**src/rtl/cond_branch_unit.sv**
```systemverilog
// rtl/cond_branch_unit.sv - EX/MEM flag register, conditional branch resolution and taken-branch counter
//
// Purpose:
//   Sits after the ALU in EX. Holds the architectural NZCV flags, resolves
//   B.cond / CBZ / CBNZ and registers result, branch decision and valid into MEM.
//   Also keeps a saturating count of taken conditional branches.
//
// Ports:
//   clk, reset (async, active-low)
//   stall, flush                - pipeline control (stall has priority)
//   ex_valid, alu_result        - EX-stage instruction and its ALU result
//   alu_zero                    - result == 0, used by CBZ/CBNZ
//   write_flags, negative, zero_flag, carry, overflow - flag update from ALU
//   is_bcond, is_cbz, is_cbnz, cond - branch decode
//   mem_valid, mem_result, mem_branch_taken - MEM-stage registers
//   nzcv                        - architectural flags {N,Z,C,V}
//   taken_count                 - saturating taken-branch counter

module cond_branch_unit #(
  parameter int N     = 64,
  parameter int CNT_W = 32
) (
  input  logic             clk,
  input  logic             reset,
  input  logic             stall,
  input  logic             flush,
  input  logic             ex_valid,
  input  logic [N-1:0]     alu_result,
  input  logic             alu_zero,
  input  logic             write_flags,
  input  logic             zero_flag,
  input  logic             negative,
  input  logic             carry,
  input  logic             overflow,
  input  logic             is_bcond,
  input  logic             is_cbz,
  input  logic             is_cbnz,
  input  logic [3:0]       cond,
  output logic             mem_valid,
  output logic [N-1:0]     mem_result,
  output logic             mem_branch_taken,
  output logic [3:0]       nzcv,
  output logic [CNT_W-1:0] taken_count
);

  logic flag_n, flag_z, flag_c, flag_v;
  logic cond_true;
  logic taken;
  logic fire;
  logic is_branch;

  // B.cond sets no flags, so it is always evaluated against the registered
  // flags; a flag-setting op in the previous cycle is already visible here.
  assign {flag_n, flag_z, flag_c, flag_v} = nzcv;

  always_comb begin
    cond_true = 1'b0;
    case (cond)
      4'b0000: cond_true = flag_z;
      4'b0001: cond_true = ~flag_z;
      4'b0010: cond_true = flag_c;
      4'b0011: cond_true = ~flag_c;
      4'b0100: cond_true = flag_n;
      4'b0101: cond_true = ~flag_n;
      4'b0110: cond_true = flag_v;
      4'b0111: cond_true = ~flag_v;
      4'b1000: cond_true = flag_c & ~flag_z;
      4'b1001: cond_true = ~flag_c | flag_z;
      4'b1010: cond_true = (flag_n == flag_v);
      4'b1011: cond_true = (flag_n != flag_v);
      4'b1100: cond_true = ~flag_z & (flag_n == flag_v);
      4'b1101: cond_true = flag_z | (flag_n != flag_v);
      default: cond_true = 1'b1;
    endcase
  end

  // Decode is nominally one-hot; if several strobes are set the terms simply OR.
  assign taken     = (is_bcond & cond_true) | (is_cbz & alu_zero) | (is_cbnz & ~alu_zero);
  assign is_branch = is_bcond | is_cbz | is_cbnz;
  assign fire      = ex_valid & ~stall & ~flush;

  always_ff @(posedge clk or negedge reset) begin
    if (!reset) begin
      mem_valid        <= 1'b0;
      mem_result       <= '0;
      mem_branch_taken <= 1'b0;
      nzcv             <= 4'b0000;
      taken_count      <= '0;
    end else if (!stall) begin
      if (flush) begin
        mem_valid        <= 1'b0;
        mem_branch_taken <= 1'b0;
        mem_result       <= '0;
      end else begin
        mem_valid        <= ex_valid;
        mem_result       <= alu_result;
        mem_branch_taken <= ex_valid & taken;
        // Bubbles may carry junk flag strobes; only real instructions write.
        if (fire && write_flags) begin
          nzcv <= {negative, zero_flag, carry, overflow};
        end
        if (fire && taken && is_branch && (taken_count != {CNT_W{1'b1}})) begin
          taken_count <= taken_count + CNT_W'(1);
        end
      end
    end
  end

endmodule

```
**config.mk**
```make
export PLATFORM = ihp-sg13g2
export DESIGN_NAME = cond_branch_unit
export DESIGN_NICKNAME = d
export VERILOG_FILES = /design/src/rtl/cond_branch_unit.sv
export SDC_FILE = /design/constraint.sdc
export NUM_CORES = 1
export LEC_CHECK = 0
export BUFFER_PORTS_ARGS = -buffer_cell sg13g2_buf_2
export CAP_MARGIN = 10
export CORE_UTILIZATION = 45
export CTS_BUF_LIST = sg13g2_buf_2
export DETAILED_ROUTE_END_ITERATION = 10
export MAX_ROUTING_LAYER = Metal4
export PLACE_DENSITY = 0.74
export SYNTH_ARGS = -nofsm -noshare
export SYNTH_HDL_FRONTEND = slang
export SYNTH_SLANG_ARGS = --single-unit
```
**constraint.sdc**
```tcl
create_clock -name clk -period 2.3 [get_ports clk]
set_input_delay 0.23 -clock clk [delete_from_list [all_inputs] [get_ports clk]]
set_output_delay 0.23 -clock clk [all_outputs]
set_load 0.005 [all_outputs]
```
## Yosys cells after proc, flatten, opt, wreduce, memory -nomap -nowiden

Index checks and enable logic that the tools add are counted.

| storage, ports and cells | value |
|---|---|
| register bits | 102 |
| bits of input ports | 82 |
| logic and storage cells | 54 |

| cells by class | value |
|---|---|
| add/sub/neg operators | 1 |
| equal/unequal tests | 16 |
| multiplexer cells | 4 |
| bitwise operators | 21 |
| reductions and logical operators | 7 |

Operators with widths:

| kind | number |
|---|---|
| two-way mux 64 bit | 1 |
| adder 32 x 1 -> 32 bit (second input constant) | 1 |
| inequality test 32 bit (second input constant) | 1 |
| == test 4 bit (second input constant) | 6 |
| == test 4 x 3 -> 1 bit (second input constant) | 4 |
| case mux 1 bit (14 select lines) | 1 |
| bitwise AND 1 bit | 8 |
| == test 4 x 2 -> 1 bit (second input constant) | 2 |
| NOT 1 bit | 7 |
| bitwise OR 1 bit | 6 |
| AND reduction 3 bit | 2 |
| == test 4 x 1 -> 1 bit (second input constant) | 1 |
| logical AND 1 bit | 4 |
| logical NOT 4 bit | 1 |
| two-way mux 1 bit | 2 |
| == test 1 bit | 1 |
| inequality test 1 bit | 1 |

## Depth between registers and ports, before layout

| depth | value |
|---|---|
| word-level depth | 10 |
| mapped depth | 8 |

## Worst setup path after synthesis

OpenSTA, ideal clock, no wires.

| path | value |
|---|---|
| path kind | reg2reg |
| start point | reg taken_count[1] |
| end point | reg taken_count[12] |
| data arrival time | 1.268 ns |
| path slack | 0.904 ns |
| stages on the path, launching flop included | 9 |
| period minus slack after synthesis | 1.396 ns |
| cells stage by stage | dfrbpq_1 -> and3_2 -> and4_2 -> nand4_1 -> inv_2 -> nand3_1 -> buf_4 -> nand4_1 -> xnor2_1 |

| between the ends | value |
|---|---|
| cells in the longest elaborated chain, start to end | 3 |
| elaborated cells on any way between the ends | 4 |

Ends and longest elaborated chain:

| item | RTL line | text |
|---|---|---|
| start, declared | 43 | `output logic [CNT_W-1:0] taken_count` |
| start signal, assigned | 103 | `taken_count <= taken_count + CNT_W'(1);` |
| parallel branches: the longest is 3 deep, another holds adder 32 x 1 -> 32 bit | -- |  |

Parallel ways; which one is timed is not known.
A chain may end at the register's enable or synchronous reset.

## Worst setup path in the final report

| path | value |
|---|---|
| start point | reg taken_count[1] |
| end point | reg taken_count[4] |

The elaborated chain is that of the path after synthesis.

==> reports/metrics.yaml <==
status:
  status: "finished, violations left"
  violations: "fanout limit"
routing:
  wl_um: 18500
  dr.pass1.iters: 5
  dr_total_vias: 3911
  final_antenna_net_count: 0
  routedWlPerCell_um: 27.0
  wl_metal3_um: 7400
  wl_metal2_um: 10600
  drt_iter0_drc: 215
  via_per_inst: 5.70
  drc: 0
  route.metal4.wl_um: 464
clock_tree:
  cts_tree: "built"
  htreeDepth: 4
  clock_latency_ns: 0.34
  cts_sinks: 102
  cts_buffers: 17
  clkSlewWorstSetupHoldPaths_ns: 0.08
  root_buffer: "buf_2"
  cts_resized: 0
  clock_path_buffers: 2
global_routing:
  grt_pass1_wl_um: 27700
  grt_max_degree: 17
  antenna_found_initial: 0
  grt_overflow: 0
  grt_usage_pct: 11.6
  first_global_vias: 4041
critical_path:
  start_kind: "flip-flop"
  cp_max_fo: 8
  slowest_delay_ns: 0.27
  critPathKind: "flip-flop to flip-flop"
  cp.arrival_ns: 2.00
  cpMaxStageDelayCell: "nand3_1"
  worstPathCellList: "and3_2 -> and4_2 -> nand4_1 -> inv_2 -> nand3_1 -> buf_1 -> nand4_1 -> xnor2_1"
  end_kind: "flip-flop"
  crit_path_frequent_cell: "nand4_1"
  crit_required_ns: 2.52
die:
  die-area_um2: 29300
  start_util_pct: 46.5
  die_h_um: 171
  nWellTaps: 0
  rows: 35
  ios: 184
  die_x_um: 171
  core_um2: 18000
synthesis:
  ys.flop_type: "dfrbpq_1"
  yosysWarnings: 1
  ys_top_cells_by_area: "dfrbpq_1 60%, nand2b_1 6.9%, o21ai_1 6.9%, nand2_1 6.2%, xnor2_1 4.5%"
  syn_area_per_cell_um2: 18.5
  syn-cell-area_um2: 8360
  ys_ff_latch: 102
  syn-num-nets: 533
  synth.distinct_cells: 32
  yosysTopAreaCell: "dfrbpq_1"
  synth.top_cell.area_share_pct: 59.8
  ys_seq_area_share_pct: 59.8
  syn_inst: 451
pwr:
  p_per_area_nw_per_um2: 336
  p_leak_nw: 526
  ir_drop_mv: 5.45
placed_design:
  gp_congestion: 0.740
  placed_cell_area_um2: 10100
  dpl_worst_slack_ns: 0.535
  portBuffers: 183
  dpl.hpwl_um: 15000
cells_and_area:
  diodes: 0
  syn_to_final_growth_pct: 24.7
  layout-drive-gt1-share_pct: 30.0
  fin_area_um2: 10400
  fin_nets: 760
sta:
  tightestPinTransition_ns: 0.298
  worst_slack_ns: 0.512
  hold_viol: 0
  period_share_pct: 77.8
  min_period_ns: 1.79
  rsz0062_at_grt: "no"
  drv_fanout: 1
  slew_headroom_pct: 88.1
  finalSetupViolations: 0
  slew_violations: 0
  setup_tns_ns: 0
  fin_skew_ns: 0.0142
  fmax_mhz: 559
run:
  cap_violations: 0
min_path:
  hold_path_class: "input pin to flip-flop"
## cell families after synthesis
group                  Yosys count  synth area share, %
flip-flops                     102                 59.8
AO/OA/AOI/OAI                   76                 8.49
buffers and inverters           37                 3.34
multiplexers                     6                 1.54
AND/OR/NAND/NOR                200                 21.6
XOR/XNOR                        30                 5.21
## power breakdown
part           total, W  internal, W  switching, W
Combinational  0.000373     0.000195      0.000177
Sequential      0.00260      0.00253     0.0000684
Clock          0.000527     0.000158      0.000368
Total           0.00350      0.00289      0.000614
## registers in the layout, indices dropped and copies added, names as in the netlist
signal	cells
mem_result	64
nzcv	4
mem_branch_taken	1
taken_count	32
mem_valid	1
## Yosys cell counts (all sizes together) (2+ instances only)
library cell	instances
nor3	4
a21o	2
nand4	14
dfrbpq	102
nand2	71
and2	11
mux2	5
buf	30
inv	7
nand3	14
nor2b	2
o21ai	64
and4	12
nand2b	64
and3	4
xnor2	26
xor2	4
a21oi	8
## stage by stage
step,hold slack (ns),std cells,util (%),power [W]
2_1_floorplan,0.275,451,-,0.00279
3_3_place_gp,0.276,655,56.5,0.00301
3_5_place_dp,0.280,655,56.5,0.00302
4_1_cts,0.0242,682,57.6,0.00352
5_1_grt,0.00142,686,58.0,0.00362
6_report,0.0500,686,58.0,0.00350
## final timing paths
check                                             from                           to  slack [ns]  cells past startpoint
min in group asynchronous                        reset   mem_result[63]$_DFFE_PN0N_        0.14                      1
max reg2reg                 taken_count[1]$_DFFE_PN0P_   taken_count[4]$_DFFE_PN0P_        0.51                      8
max in group asynchronous                        reset   mem_result[16]$_DFFE_PN0N_        1.55                      4
min                                          zero_flag          nzcv[2]$_DFFE_PN0P_        0.05                      3
min reg2reg                taken_count[31]$_DFFE_PN0P_  taken_count[31]$_DFFE_PN0P_        0.30                      1
max                         taken_count[1]$_DFFE_PN0P_   taken_count[4]$_DFFE_PN0P_        0.51                      8
## critical path: cells and delay by family, from the launching register on
family	cells	cell delay, ns
simple gates	5	1.03
buf+inv	2	0.28
flops	1	0.26
xor+xnor	1	0.09
## placed cells by master (no fill, tap or decap), drive strengths merged
cell | netlist | final
xnor2 | 26 | 26
and4 | 12 | 12
o21ai | 64 | 64
mux2 | 5 | 5
or2 | 1 | 1
a221oi | 1 | 1
dlygate4sd3 | 0 | 4
a21oi | 8 | 8
buf | 30 | 251
nand2 | 71 | 71
mux4 | 1 | 1
nor2 | 1 | 1
and2 | 11 | 11
and3 | 4 | 4
nand4 | 14 | 14
nand3 | 14 | 14
inv | 7 | 17
nand2b | 64 | 64
nor2b | 2 | 2
or4 | 1 | 1
dfrbpq | 102 | 102
a22oi | 1 | 1
xor2 | 4 | 4
a21o | 2 | 2
nand3b | 1 | 1
nor3 | 4 | 4
## metal layers
layer,global-route usage (%),part of all wire (%)
Metal2,22.9,57
Metal3,11.9,40
Metal4,0,2.5
Metal5,-,0
## final cells by class
cell class	count	area [µm²]
Fill cell	983	7550
Sequential cell	102	5000
Multi-Input combinational cell	312	3080
Timing Repair Buffer	238	2100
Clock buffer	17	154
Clock inverter	10	54.4
Inverter	7	39.9
## timing repair
item                       4_1_cts  5_1_grt
setup buffers                    0        0
hold buffers                     0        4
hold endpoints to repair         0        4
setup endpoints to repair        0        0
Power figures use the tool's default switching activity.
